$ cat src/rtl/game_pkg.sv
// Shared game definitions: FSM state encoding and score constants used by
// game_fsm and by the frog block.
package game_pkg;

    typedef enum logic [1:0] {
        MENU    = 2'd0,
        PLAYING = 2'd1,
        DEAD    = 2'd2,
        WIN     = 2'd3
    } game_state_e;

    localparam logic [1:0] ST_MENU    = MENU;
    localparam logic [1:0] ST_PLAYING = PLAYING;
    localparam logic [1:0] ST_DEAD    = DEAD;
    localparam logic [1:0] ST_WIN     = WIN;

    localparam logic [13:0] HOME_POINTS = 14'd50;
    localparam logic [13:0] SCORE_MAX   = 14'd9999;

    function automatic logic [13:0] add_home_score(input logic [13:0] score);
        return (score > SCORE_MAX - HOME_POINTS) ? SCORE_MAX : score + HOME_POINTS;
    endfunction

endpackage

$ cat src/rtl/round_timer.sv
// Per-life countdown: a frame sub-counter that steps time_left down once per
// second, with a reload that restarts the full round time.
module round_timer #(
    parameter int TIME_LIMIT     = 30,
    parameter int FRAMES_PER_SEC = 60
) (
    input  logic       clk,
    input  logic       reset,
    input  logic       reload,
    input  logic       enable,
    output logic [5:0] time_left
);

    localparam int                SUB_W     = (FRAMES_PER_SEC > 1) ? $clog2(FRAMES_PER_SEC) : 1;
    localparam logic [SUB_W-1:0]  SUB_LAST  = SUB_W'(FRAMES_PER_SEC - 1);
    localparam logic [5:0]        TIME_INIT = 6'(TIME_LIMIT);

    logic [SUB_W-1:0] sub_q, sub_d;
    logic [5:0]       time_q, time_d;

    always_comb begin
        sub_d  = sub_q;
        time_d = time_q;
        if (reload) begin
            sub_d  = '0;
            time_d = TIME_INIT;
        end else if (enable) begin
            if (sub_q == SUB_LAST) begin
                sub_d = '0;
                if (time_q != 6'd0) begin
                    time_d = time_q - 6'd1;
                end
            end else begin
                sub_d = sub_q + 1'b1;
            end
        end
    end

    always_ff @(posedge clk) begin
        if (reset) begin
            sub_q  <= '0;
            time_q <= TIME_INIT;
        end else begin
            sub_q  <= sub_d;
            time_q <= time_d;
        end
    end

    assign time_left = time_q;

endmodule

$ cat src/rtl/game_fsm.sv
// Game flow controller: menu, play, death pause and win, with lives, homes,
// saturating score and the per-life round timer.
module game_fsm
    import game_pkg::*;
#(
    parameter int LIVES          = 3,
    parameter int HOMES          = 5,
    parameter int DEATH_FRAMES   = 60,
    parameter int TIME_LIMIT     = 30,
    parameter int FRAMES_PER_SEC = 60
) (
    input  logic        clk,
    input  logic        reset,
    input  logic        frame_tick,
    input  logic        start_tick,
    input  logic        collision,
    input  logic        reached_end,
    output logic [1:0]  state,
    output logic        respawn,
    output logic [1:0]  lives,
    output logic [2:0]  homes,
    output logic [13:0] score,
    output logic [5:0]  time_left,
    output logic        game_over
);

    localparam int               DEATH_W    = (DEATH_FRAMES > 0) ? $clog2(DEATH_FRAMES + 1) : 1;
    localparam logic [DEATH_W-1:0] DEATH_INIT = DEATH_W'(DEATH_FRAMES);
    localparam logic [1:0]       LIVES_INIT = 2'(LIVES);
    localparam logic [2:0]       HOMES_GOAL = 3'(HOMES);

    logic [1:0]         state_q, state_d;
    logic               respawn_q, respawn_d;
    logic [1:0]         lives_q, lives_d;
    logic [2:0]         homes_q, homes_d;
    logic [13:0]        score_q, score_d;
    logic               game_over_q, game_over_d;
    logic [DEATH_W-1:0] death_q, death_d, death_next;
    logic               reached_q;
    logic               timer_reload;
    logic               arrival;

    round_timer #(
        .TIME_LIMIT     (TIME_LIMIT),
        .FRAMES_PER_SEC (FRAMES_PER_SEC)
    ) u_timer (
        .clk       (clk),
        .reset     (reset),
        .reload    (timer_reload),
        .enable    (frame_tick && (state_q == ST_PLAYING)),
        .time_left (time_left)
    );

    // A frog that just respawned cannot be at a home, so arrivals are ignored
    // for that one cycle; this also keeps respawn from pulsing back to back.
    assign arrival    = reached_end && !reached_q && !respawn_q;
    assign death_next = (frame_tick && (death_q != '0)) ? death_q - 1'b1 : death_q;

    always_comb begin
        state_d      = state_q;
        respawn_d    = 1'b0;
        lives_d      = lives_q;
        homes_d      = homes_q;
        score_d      = score_q;
        game_over_d  = game_over_q;
        death_d      = death_q;
        timer_reload = 1'b0;
        case (state_q)
            ST_MENU: begin
                if (start_tick) begin
                    state_d      = ST_PLAYING;
                    lives_d      = LIVES_INIT;
                    homes_d      = 3'd0;
                    score_d      = 14'd0;
                    game_over_d  = 1'b0;
                    timer_reload = 1'b1;
                    respawn_d    = 1'b1;
                end
            end
            ST_PLAYING: begin
                if (collision || (time_left == 6'd0)) begin
                    state_d = ST_DEAD;
                    lives_d = (lives_q != 2'd0) ? lives_q - 2'd1 : 2'd0;
                    death_d = DEATH_INIT;
                end else if (arrival) begin
                    score_d      = add_home_score(score_q);
                    homes_d      = homes_q + 3'd1;
                    timer_reload = 1'b1;
                    respawn_d    = 1'b1;
                    if (homes_d == HOMES_GOAL) begin
                        state_d = ST_WIN;
                    end
                end
            end
            ST_DEAD: begin
                death_d = death_next;
                if (death_next == '0) begin
                    if (lives_q != 2'd0) begin
                        state_d      = ST_PLAYING;
                        timer_reload = 1'b1;
                        respawn_d    = 1'b1;
                    end else begin
                        state_d     = ST_MENU;
                        game_over_d = 1'b1;
                    end
                end
            end
            ST_WIN: begin
                if (start_tick) begin
                    state_d     = ST_MENU;
                    game_over_d = 1'b0;
                end
            end
            default: state_d = ST_MENU;
        endcase
    end

    always_ff @(posedge clk) begin
        if (reset) begin
            state_q     <= ST_MENU;
            respawn_q   <= 1'b0;
            lives_q     <= LIVES_INIT;
            homes_q     <= 3'd0;
            score_q     <= 14'd0;
            game_over_q <= 1'b0;
            death_q     <= '0;
            reached_q   <= 1'b0;
        end else begin
            state_q     <= state_d;
            respawn_q   <= respawn_d;
            lives_q     <= lives_d;
            homes_q     <= homes_d;
            score_q     <= score_d;
            game_over_q <= game_over_d;
            death_q     <= death_d;
            reached_q   <= reached_end;
        end
    end

    assign state     = state_q;
    assign respawn   = respawn_q;
    assign lives     = lives_q;
    assign homes     = homes_q;
    assign score     = score_q;
    assign game_over = game_over_q;

endmodule

$ cat config.mk
export PLATFORM = asap7
export DESIGN_NAME = game_fsm
export DESIGN_NICKNAME = d
export VERILOG_FILES = /design/src/rtl/game_pkg.sv /design/src/rtl/round_timer.sv /design/src/rtl/game_fsm.sv
export SDC_FILE = /design/constraint.sdc
export NUM_CORES = 1
export LEC_CHECK = 0
export BUFFER_PORTS_ARGS = -buffer_cell BUFx2_ASAP7_75t_R
export CAP_MARGIN = 20
export CORE_ASPECT_RATIO = 0.9
export CORE_MARGIN = 3
export CORE_UTILIZATION = 50
export CORNER = BC
export CTS_CLUSTER_SIZE = 30
export DETAILED_ROUTE_END_ITERATION = 8
export PLACE_DENSITY = 0.72
export SLEW_MARGIN = 0
export SYNTH_ARGS = -nofsm -noshare
export SYNTH_HDL_FRONTEND = slang
export SYNTH_HIERARCHICAL = 1
export SYNTH_MINIMUM_KEEP_SIZE = 0
export SYNTH_SLANG_ARGS = --single-unit
$ cat constraint.sdc
# times in ps, capacitances in fF
create_clock -name clk -period 720 [get_ports clk]
set_clock_uncertainty 20 [all_clocks]
set_input_delay 36 -clock clk [delete_from_list [all_inputs] [get_ports clk]]
set_output_delay 36 -clock clk [all_outputs]
set_load 10 [all_outputs]
==> results of run 1 <==
## power by group
part,switching [mW],internal (mW),leakage [nW],total (mW)
Sequential,0.00570,0.0935,6.65,0.0992
Clock,0.0292,0.0194,0.478,0.0486
Combinational,0.0314,0.0202,17.0,0.0517
Total,0.0663,0.133,24.1,0.199
## cells by family after synthesis
family	Yosys count	synth area share
AOI/OAI and AO/OA	79	0.2482
xor gates and xnor gates	2	0.009178
adders and majority gates	1	0.003755
buffers and inverters	54	0.09929
DFF	42	0.3504
and+or+nand+nor	101	0.2891
## timing repair
| action | CTS | global route |
|---|---|---|
| endpoints found under the setup margin | 0 | 0 |
| hold endpoints to repair | 4 | 1 |
| hold buffers | 3 | 1 |
## sequential cells by signal (all words and copies together) (netlist names)
name	count
respawn	1
reached_q	1
lives	2
state	2
score	14
game_over	1
death_q	6
u_timer/sub_q	6
homes	3
u_timer/time_left	6
## metal layers
| layer | share of wire | vias to the layer above | routed length (um) |
|---|---|---|---|
| M1 | - | 1034 | - |
| M2 | 0.45 | 1326 | 301 |
| M3 | 0.43 | 98 | 288 |
| M4 | 0.11 | 21 | 72 |
| M5 | 0.021 | 0 | 14 |
| M6 | 0 | 0 | 0 |
| M7 | 0 | - | 0 |
## worst max-delay path, stage by stage (launching register included)
cell and delay [ps]:
DFFHQNx1 50, INVx1 18, OR4x1 28, OA21x2 29, AO21x1 57, AO21x1 33, NOR2x1 22, OA21x2 20
OA21x2 15
## synth_stat cells (all sizes together), types with 5 or more instances
library cell,n,area share
OA21,15,0.044
NAND2,9,0.023
NOR2,14,0.037
BUF,12,0.044
OR3,15,0.039
NAND3,6,0.028
INV,42,0.055
AND2,11,0.028
AO32,6,0.020
AO21,24,0.060
AND3,23,0.058
AND4,6,0.018
OR4,5,0.015
DFFHQN,42,0.35
OAI21,9,0.030
OR2,7,0.018
AOI21,14,0.047
## cell type report
type,instances,share of cell area
inverters,42,0.05032
flip-flops and latches,42,0.3178
repair buffers,38,0.07189
multi-input cells,183,0.4991
clock buffers,8,0.01854
well taps,56,0.04238
## path summary, 6_finish.rpt
path	end	depth (start not counted)
worst max-delay path	u_timer/sub_q[0]	8
worst min-delay path	score[10]	3
worst max register to register	u_timer/sub_q[0]	8
worst min register to register	game_over	1
==> insert_results.sql, run 1 <==
INSERT INTO impl_metrics (metric_group, metric, value, unit) VALUES
('run_status', 'result_of_the_run', 'finished, final reports clean', ''),
('synth', 'yosys_register_bits', '42', ''),
('final_layout', 'layout_common_cells', 'BUFx2 (43), DFFHQNx1 (42), INVx1 (41)', ''),
('synth', 'synth-main-ff-cell', 'DFFHQNx1', ''),
('timing', 'hold_slack', '1.371', 'ps'),
('clock_tree', 'worst_setup_hold_path_clk_slew', '28', 'ps'),
('global_routing', 'grt_max_degree', '18', ''),
('final_layout', 'area_delta_synth_final', '10.26', '%'),
('drt', 'ant_nets', '0', ''),
('synth', 'synth.yosys.seq_area_share', '0.3504', ''),
('global_routing', 'grt_pass1_wl', '1088', 'um'),
('timing', 'number_of_pins_exceeding_their_max_slew_limit_in_the_final_report', '0', ''),
('job', 'timing.max_cap.violations', '0', ''),
('final_layout', 'num_antenna_cells', '0', ''),
('placement', 'preCtsSetupSlack', '414.9', 'ps'),
('final_layout', 'fill_cells', '384', ''),
('power_and_ir_drop', 'cellPowerDensity', '5176', 'nW/um^2'),
('timing', 'worst-slew-pin-transition', '109.3', 'ps'),
('global_routing', 'grt_util_all_layers', '0.03986', ''),
('power_and_ir_drop', 'irDropWorstVdd', '1.033', 'mV'),
('floorplan', 'die_x', '14.81', 'um'),
('drt', 'route.vias.total', '2479', ''),
('synth', 'netlist-cell-type-count', '38', ''),
('clock_tree', 'htreeDepth', '2', ''),
('drt', 'drc', '0', ''),
('worst_setup_path', 'ff2ff_setup_slack', '416', 'ps'),
('global_routing', 'global_route.usage.m4', '0.02452', ''),
('final_layout', 'total_area_of_multi_input_combinational_cells', '19.23', 'um^2'),
('global_routing', 'number_of_global_route_vias_before_repair', '2243', ''),
('clock_tree', 'numCtsBuffers', '5', ''),
('worst_setup_path', 'timing.critical_path.arrival', '317', 'ps'),
('global_routing', 'grt_max_usage_layer', 'M2', ''),
('final_layout', 'combined_flip_flop_and_latch_cell_area', '12.25', 'um^2'),
('drt', 'detail_route.wl_per_cell', '1.832', 'um'),
('timing', 'setup_viol_count_final', '0', ''),
('drt', 'drt-initial-drc-count', '50', ''),
('global_routing', 'globalRouteOverflowTotal', '0', ''),
('synth', 'ys_async_sr_fraction', '0', ''),
('clock_tree', 'number_of_buffers_on_the_longest_clock_path', '2', ''),
('floorplan', 'floorplan.core_area', '66.13', 'um^2'),
('clock_tree', 'cts-resized-gates', '0', ''),
('timing', 'rsz0062_at_grt', 'no', ''),
('floorplan', 'die_area', '206.3', 'um^2'),
('worst_setup_path', 'crit-reg2reg-launch', 'u_timer/time_left[3]', ''),
('final_layout', 'final_design_area_no_fill', '38.53', 'um^2'),
('floorplan', 'dieHeight', '13.93', 'um'),
('synth', 'synth_instances', '279', ''),
('timing', 'final_hold_viol_count', '0', ''),
('placement', 'place.detailed.hpwl', '527.4', 'um'),
('clock_tree', 'clk_latency', '40', 'ps'),
('clock_tree', 'tritoncts_clock_tree', 'done', ''),
('timing', 'final.period_utilization', '0.4220', ''),
('power_and_ir_drop', 'p_total', '0.1994', 'mW'),
('timing', 'setup_ws', '416.2', 'ps'),
('worst_setup_path', 'required', '733', 'ps'),
('final_layout', 'fraction_of_layout_cells_with_a_size_suffix_above_1', '0.3131', ''),
('final_layout', 'final_common_cell', 'BUFx2', ''),
('placement', 'placement.cell_area', '37.53', 'um^2'),
('floorplan', 'ios', '35', ''),
('timing', 'period_needed', '303.8', 'ps'),
('drt', 'via_per_inst', '6.718', ''),
('timing', 'timing.setup.tns', '0', 'ps'),
('timing', 'max_clock_freq', '3.292', 'GHz'),
('placement', 'finalWeightedCongestion', '0.5373', ''),
('power_and_ir_drop', 'power.leakage', '24.11', 'nW'),
('synth', 'yosys_warns', '33', ''),
('worst_setup_path', 'critPathMaxFanout', '16', ''),
('timing', 'slew-limit-headroom', '0.6584', ''),
('synth', 'syn_area_per_cell', '0.1253', 'um^2'),
('clock_tree', 'cts_root_buf', 'BUFx2', ''),
('clock_tree', 'clkSinkCount', '42', '');
No activity file was read; power rests on OpenSTA's default activity.
==> run 2, diff against run 1 <==
==> constraint.sdc (replaced) <==
# times in ps, capacitances in fF
create_clock -name clk -period 300 [get_ports clk]
set_clock_uncertainty 20 [all_clocks]
set_input_delay 15 -clock clk [delete_from_list [all_inputs] [get_ports clk]]
set_output_delay 15 -clock clk [all_outputs]
set_load 10 [all_outputs]
==> run 2 against run 1 <==
  * Power up 130%
  * Worst hold slack gained 3.8 ps
  * Register-to-register slack lost 370 ps
  * Cell count is 1.9% higher
  * Global-route usage is 0.16 points higher
  * Worst setup slack got worse by 370 ps
  * Critical path depth decreased by 1
  * Fmax grew 20%
  * Flip-flop and latch count unchanged
  * Combinational power grew 150%
  * Sequential share of layout area fell by 0.33 points
  * Routed wire length is 3.3% higher
  * Largest power group unchanged
==> insert_results.sql, run 2 (synthesized netlist as in run 1, its figures left out) <==
INSERT INTO impl_metrics (metric_group, metric, value, unit) VALUES
('run_status', 'result_of_the_run', 'finished, final reports clean', ''),
('drt', 'drt-initial-drc-count', '38', ''),
('clock_tree', 'cts.repair_timing.setup_buffer_count', '0', ''),
('floorplan', 'die_area', '206.3', 'um^2'),
('global_routing', 'globalRouteOverflowTotal', '0', ''),
('worst_setup_path', 'setup.worst_path.start_class', 'flop', ''),
('placement', 'place.port_buffers', '34', ''),
('placement', 'place.detailed.hpwl', '532.2', 'um'),
('power_and_ir_drop', 'seq_power_share', '0.514', ''),
('floorplan', 'floorplan.rows', '28', ''),
('job', 'timing.max_cap.violations', '0', ''),
('final_layout', 'layout.nets', '326', ''),
('worst_setup_path', 'timing.critical_path.arrival', '266', 'ps'),
('clock_tree', 'worst_setup_hold_path_clk_slew', '27', 'ps'),
('clock_tree', 'holdBufCountCts', '10', ''),
('timing', 'final_hold_viol_count', '0', ''),
('power_and_ir_drop', 'share_comb_of_total_power', '0.274', ''),
('clock_tree', 'numCtsBuffers', '5', ''),
('timing', 'number_of_pins_exceeding_their_max_slew_limit_in_the_final_report', '0', ''),
('placement', 'post-place-cells', '359', ''),
('power_and_ir_drop', 'irDropWorstVdd', '3.119', 'mV'),
('clock_tree', 'clk_latency', '40', 'ps'),
('timing', 'max_clock_freq', '3.943', 'GHz'),
('clock_tree', 'cts-resized-gates', '0', ''),
('floorplan', 'die_x', '14.81', 'um'),
('global_routing', 'grt_util_all_layers', '0.04149', ''),
('drt', 'firstDrtPassIters', '4', ''),
('clock_tree', 'cts_root_buf', 'BUFx2', ''),
('final_layout', 'layout_common_cells', 'BUFx2 (51), DFFHQNx1 (42), INVx1 (41)', ''),
('floorplan', 'ios', '35', ''),
('drt', 'wl_final', '698', 'um'),
('final_layout', 'area_delta_synth_final', '11.43', '%'),
('placement', 'placement.cell_area', '37.70', 'um^2'),
('power_and_ir_drop', 'clock_power_share', '0.212', ''),
('power_and_ir_drop', 'p_total', '0.4631', 'mW'),
('drt', 'detail_route.wl_per_cell', '1.856', 'um'),
('timing', 'final.period_utilization', '0.8455', ''),
('drt', 'route.vias.total', '2522', ''),
('timing', 'worst-slew-pin-transition', '87.12', 'ps'),
('timing', 'setup_viol_count_final', '0', ''),
('final_layout', 'post-route-util', '0.5888', ''),
('final_layout', 'final_design_area_no_fill', '38.94', 'um^2'),
('final_layout', 'largest_register_ff_count', '14', ''),
('clock_tree', 'clkSinkCount', '42', ''),
('clock_tree', 'htreeDepth', '2', ''),
('placement', 'finalWeightedCongestion', '0.5561', ''),
('power_and_ir_drop', 'netSwitchingFraction', '0.3397', ''),
('power_and_ir_drop', 'power.leakage', '24.44', 'nW'),
('hold_path', 'hold_path_class', 'in2reg', ''),
('final_layout', 'final_common_cell', 'BUFx2', ''),
('timing', 'period_needed', '253.6', 'ps'),
('timing', 'rsz0062_at_grt', 'no', ''),
('floorplan', 'dieHeight', '13.93', 'um'),
('power_and_ir_drop', 'cellPowerDensity', '11890', 'nW/um^2'),
('clock_tree', 'tritoncts_clock_tree', 'done', ''),
('drt', 'via_per_inst', '6.707', ''),
('worst_setup_path', 'required', '312', 'ps'),
('drt', 'ant_nets', '0', ''),
('global_routing', 'grt_max_degree', '18', ''),
('final_layout', 'fin_cells', '376', ''),
('power_and_ir_drop', 'internal_power', '0.3057', 'mW'),
('worst_setup_path', 'crit_path_end_kind', 'flop', ''),
('power_and_ir_drop', 'power_switching', '0.1573', 'mW'),
('final_layout', 'num_antenna_cells', '0', ''),
('timing', 'timing.setup.tns', '0', 'ps'),
('final_layout', 'fraction_of_layout_cells_with_a_size_suffix_above_1', '0.3281', ''),
('floorplan', 'floorplan.core_area', '66.13', 'um^2'),
('worst_setup_path', 'criticalPathCategory', 'reg2reg', ''),
('worst_setup_path', 'critPathMaxFanout', '15', ''),
('clock_tree', 'number_of_buffers_on_the_longest_clock_path', '2', ''),
('global_routing', 'grt_pass1_wl', '1124', 'um'),
('floorplan', 'effective_utilization_at_floorplan', '0.5284', ''),
('drt', 'drc', '0', ''),
('global_routing', 'number_of_global_route_vias_before_repair', '2325', ''),
('timing', 'slew-limit-headroom', '0.7278', '');
[run 2: cell count changes in the layout (fill, tap and decap cells not counted), sizes merged]
cell	before	now
BUF	46	53
[run 2: through the flow]
stage,hold WS (ps),worst slack [ps]
after CTS,3.817,45.51
final,5.171,46.36
after floorplan,-10.27,20.13
after global placement,13.05,46.37
after global routing,3.185,38.60
after detailed placement,13.45,43.08
[run 2: per-layer routing]
layer,routed length (um),up-vias,track usage
M4,86,21,0.02491
M3,308,121,0.07264
M5,8,0,0.006935
M6,0,0,0
M7,0,-,0
M2,294,1331,0.09813
M1,-,1049,-
[run 2: cell type report]
class | instances | area (um^2)
Tap cell | 56 | 1.633
Clock buffer | 7 | 0.5103
Fill cell | 368 | 27.19
Sequential cell | 42 | 12.25
Inverter | 42 | 1.939
Multi-Input combinational cell | 183 | 19.23
Timing Repair Buffer | 46 | 3.383
[run 2: worst paths after layout]
check | from | to | slack [ps] | cells past startpoint
setup / recovery | u_timer/time_left[3] | score[5] | 46 | 7
hold / removal | reached_end | reached_q | 5 | 5
setup reg to reg | u_timer/time_left[3] | score[5] | 46 | 7
hold reg to reg | game_over | game_over | 18 | 1
[run 2: critical path, cell delays in order, from the launching register on]
cell and delay, ps:
DFFHQNx1 50, INVx1 17, OR4x1 28, OA21x2 29, AO21x1 22, BUFx3 24, AOI21x1 24, AND3x2 26
[run 2: power by group through the flow]
stage	registers, mW	logic [mW]	clock network, mW
floorplan	0.242	0.120	0
global placement	0.247	0.123	0
detailed placement	0.246	0.124	0
CTS	0.238	0.127	0.0989
global route	0.239	0.133	0.105
finish	0.238	0.127	0.0982
==> run 3, diff against run 2 <==
==> constraint.sdc (replaced) <==
# times in ps, capacitances in fF
create_clock -name clk -period 259 [get_ports clk]
set_clock_uncertainty 20 [all_clocks]
set_input_delay 12.95 -clock clk [delete_from_list [all_inputs] [get_ports clk]]
set_output_delay 12.95 -clock clk [all_outputs]
set_load 10 [all_outputs]
==> run 3 against run 2 <==
  * Global-route usage is 0.16 points lower
  * Routed wire length down 3.2%
  * Sequential power up 16%
  * Flip-flop and latch count stayed put
  * Worst setup slack got worse by 23 ps
  * Count of clock-buffer cells in the layout unchanged
  * Combinational power up 16%
  * Largest power group unchanged
  * Highest routed layer unchanged
==> insert_results.sql, run 3 (synthesized netlist as in run 1, its figures left out) <==
INSERT INTO impl_metrics (metric_group, metric, value, unit) VALUES
('floorplan', 'floorplan.core_area', '66.13', 'um^2'),
('worst_setup_path', 'criticalPathCategory', 'reg2reg', ''),
('global_routing', 'grt_max_degree', '16', ''),
('drt', 'drc', '0', ''),
('power_and_ir_drop', 'netSwitchingFraction', '0.3389', ''),
('worst_setup_path', 'timing.critical_path.arrival', '256', 'ps'),
('worst_setup_path', 'critPathMaxFanout', '15', ''),
('placement', 'place.port_buffers', '34', ''),
('final_layout', 'largest_register_ff_count', '14', ''),
('clock_tree', 'cts-resized-gates', '0', ''),
('timing', 'number_of_pins_exceeding_their_max_slew_limit_in_the_final_report', '0', ''),
('clock_tree', 'number_of_buffers_on_the_longest_clock_path', '2', ''),
('clock_tree', 'htreeDepth', '2', ''),
('timing', 'final.period_utilization', '0.9105', ''),
('timing', 'max_clock_freq', '4.240', 'GHz'),
('drt', 'highest_layer', 'M5', ''),
('worst_setup_path', 'required', '279', 'ps'),
('floorplan', 'dieHeight', '13.93', 'um'),
('floorplan', 'floorplan.rows', '28', ''),
('global_routing', 'number_of_global_route_vias_before_repair', '2258', ''),
('worst_setup_path', 'setup.worst_path.start_class', 'flop', ''),
('floorplan', 'die_area', '206.3', 'um^2'),
('worst_setup_path', 'crit_path_end_kind', 'flop', ''),
('worst_setup_path', 'worst_path_largest_cell_delay', '66', 'ps'),
('timing', 'slew-limit-headroom', '0.7897', ''),
('drt', 'drt-initial-drc-count', '43', ''),
('floorplan', 'die_x', '14.81', 'um'),
('worst_setup_path', 'crit_chain', 'INVx8, AND5x2, AO21x1, BUFx3, AOI21x1, OA211x2', ''),
('global_routing', 'grt_util_all_layers', '0.03990', ''),
('drt', 'm3_wirelength', '292', 'um'),
('power_and_ir_drop', 'power_switching', '0.1852', 'mW'),
('clock_tree', 'clk_latency', '40', 'ps'),
('power_and_ir_drop', 'irDropWorstVdd', '3.334', 'mV'),
('clock_tree', 'numCtsBuffers', '5', ''),
('global_routing', 'grt_pass1_wl', '1083', 'um'),
('drt', 'm2_length', '300', 'um'),
('drt', 'route.vias.total', '2485', ''),
('power_and_ir_drop', 'power.leakage', '25.14', 'nW'),
('clock_tree', 'holdBufCountCts', '10', ''),
('clock_tree', 'clkSinkCount', '42', ''),
('placement', 'placement.cell_area', '38.11', 'um^2'),
('timing', 'rsz0062_at_grt', 'no', ''),
('final_layout', 'layout.nets', '329', ''),
('power_and_ir_drop', 'clock_power_share', '0.226', ''),
('power_and_ir_drop', 'internal_power', '0.3613', 'mW'),
('placement', 'place.detailed.hpwl', '530.6', 'um'),
('timing', 'setup_viol_count_final', '0', ''),
('final_layout', 'final_design_area_no_fill', '39.47', 'um^2'),
('timing', 'hold_slack', '1.766', 'ps'),
('drt', 'wl_final', '676', 'um'),
('floorplan', 'ios', '35', ''),
('power_and_ir_drop', 'seq_power_share', '0.505', ''),
('drt', 'via_per_inst', '6.539', ''),
('clock_tree', 'cts.repair_timing.setup_buffer_count', '0', ''),
('power_and_ir_drop', 'p_total', '0.5465', 'mW'),
('clock_tree', 'tritoncts_clock_tree', 'done', ''),
('drt', 'ant_nets', '0', ''),
('power_and_ir_drop', 'cellPowerDensity', '13850', 'nW/um^2'),
('drt', 'detail_route.wl_per_cell', '1.779', 'um'),
('worst_setup_path', 'worst_path_max_delay_cell', 'DFFHQNx1', ''),
('run_status', 'result_of_the_run', 'finished, final reports clean', ''),
('final_layout', 'area_delta_synth_final', '12.93', '%'),
('final_layout', 'fraction_of_layout_cells_with_a_size_suffix_above_1', '0.3580', ''),
('timing', 'final_hold_viol_count', '0', ''),
('timing', 'timing.setup.tns', '0', 'ps'),
('global_routing', 'globalRouteOverflowTotal', '0', ''),
('final_layout', 'fill_cells', '367', ''),
('final_layout', 'num_antenna_cells', '0', ''),
('power_and_ir_drop', 'share_comb_of_total_power', '0.269', ''),
('hold_path', 'hold_path_class', 'in2reg', ''),
('timing', 'worst-slew-pin-transition', '67.29', 'ps'),
('job', 'timing.max_cap.violations', '0', ''),
('timing', 'period_needed', '235.8', 'ps'),
('drt', 'firstDrtPassIters', '4', ''),
('drt', 'dr_wl_m4', '72', 'um'),
('final_layout', 'layout_common_cells', 'BUFx2 (50), DFFHQNx1 (41), INVx1 (35)', ''),
('clock_tree', 'cts_root_buf', 'BUFx2', ''),
('clock_tree', 'worst_setup_hold_path_clk_slew', '29', 'ps'),
('final_layout', 'final_common_cell', 'BUFx2', ''),
('floorplan', 'effective_utilization_at_floorplan', '0.5284', ''),
('placement', 'finalWeightedCongestion', '0.5453', '');
run 3: cell types whose count changed in the layout (fill, tap and decap cells not counted), sizes merged:
| cell | change |
|---|---|
| BUF | +3 |
| INV | +1 |
run 3: critical path: cells and delay by family, from the launching register on:
family                 cells  cell delay [ps]
DFF                        1               66
buffers and inverters      2               39
AOI/OAI and AO/OA          3               73
and+or+nand+nor            1               35
run 3: per-stage QoR:
step	util	std cells	setup slack, ps
2_1_floorplan	-	279	0.5035
3_3_place_gp	0.5763	362	22.46
3_5_place_dp	0.5763	362	18.41
4_1_cts	0.5968	380	23.15
5_1_grt	0.5968	380	16.73
6_report	0.5968	380	23.18
run 3: routing by layer:
layer,vias up,GRT usage
M7,-,0
M6,0,0
M5,0,0.009439
M4,20,0.02374
M3,104,0.06946
M2,1305,0.09272
M1,1056,-
run 3: final timing paths:
path              depth (start not counted)   startpoint  slack, ps        end
hold reg to reg                           1    game_over         17  game_over
hold / removal                            5  reached_end          2  reached_q
setup reg to reg                          6     state[0]         23  score[11]
setup / recovery                          6     state[0]         23  score[11]
run 3: layout make-up:
class	instances	area [um^2]	area share
tap	56	1.633	0.04137
clock inverter	1	0.07290	0.001847
clock buffer	7	0.5540	0.01404
inverter	42	2.070	0.05246
sequential	42	12.26	0.3107
timing repair buffer	49	3.645	0.09235
multi-input combinational	183	19.23	0.4873
run 3: power groups by stage:
stage               Clock [mW]  Combinational (mW)  Sequential, mW
floorplan                    0               0.138           0.280
global placement             0               0.144           0.285
detailed placement           0               0.145           0.286
CTS                      0.126               0.148           0.276
global route             0.133               0.154           0.277
finish                   0.124               0.147           0.276
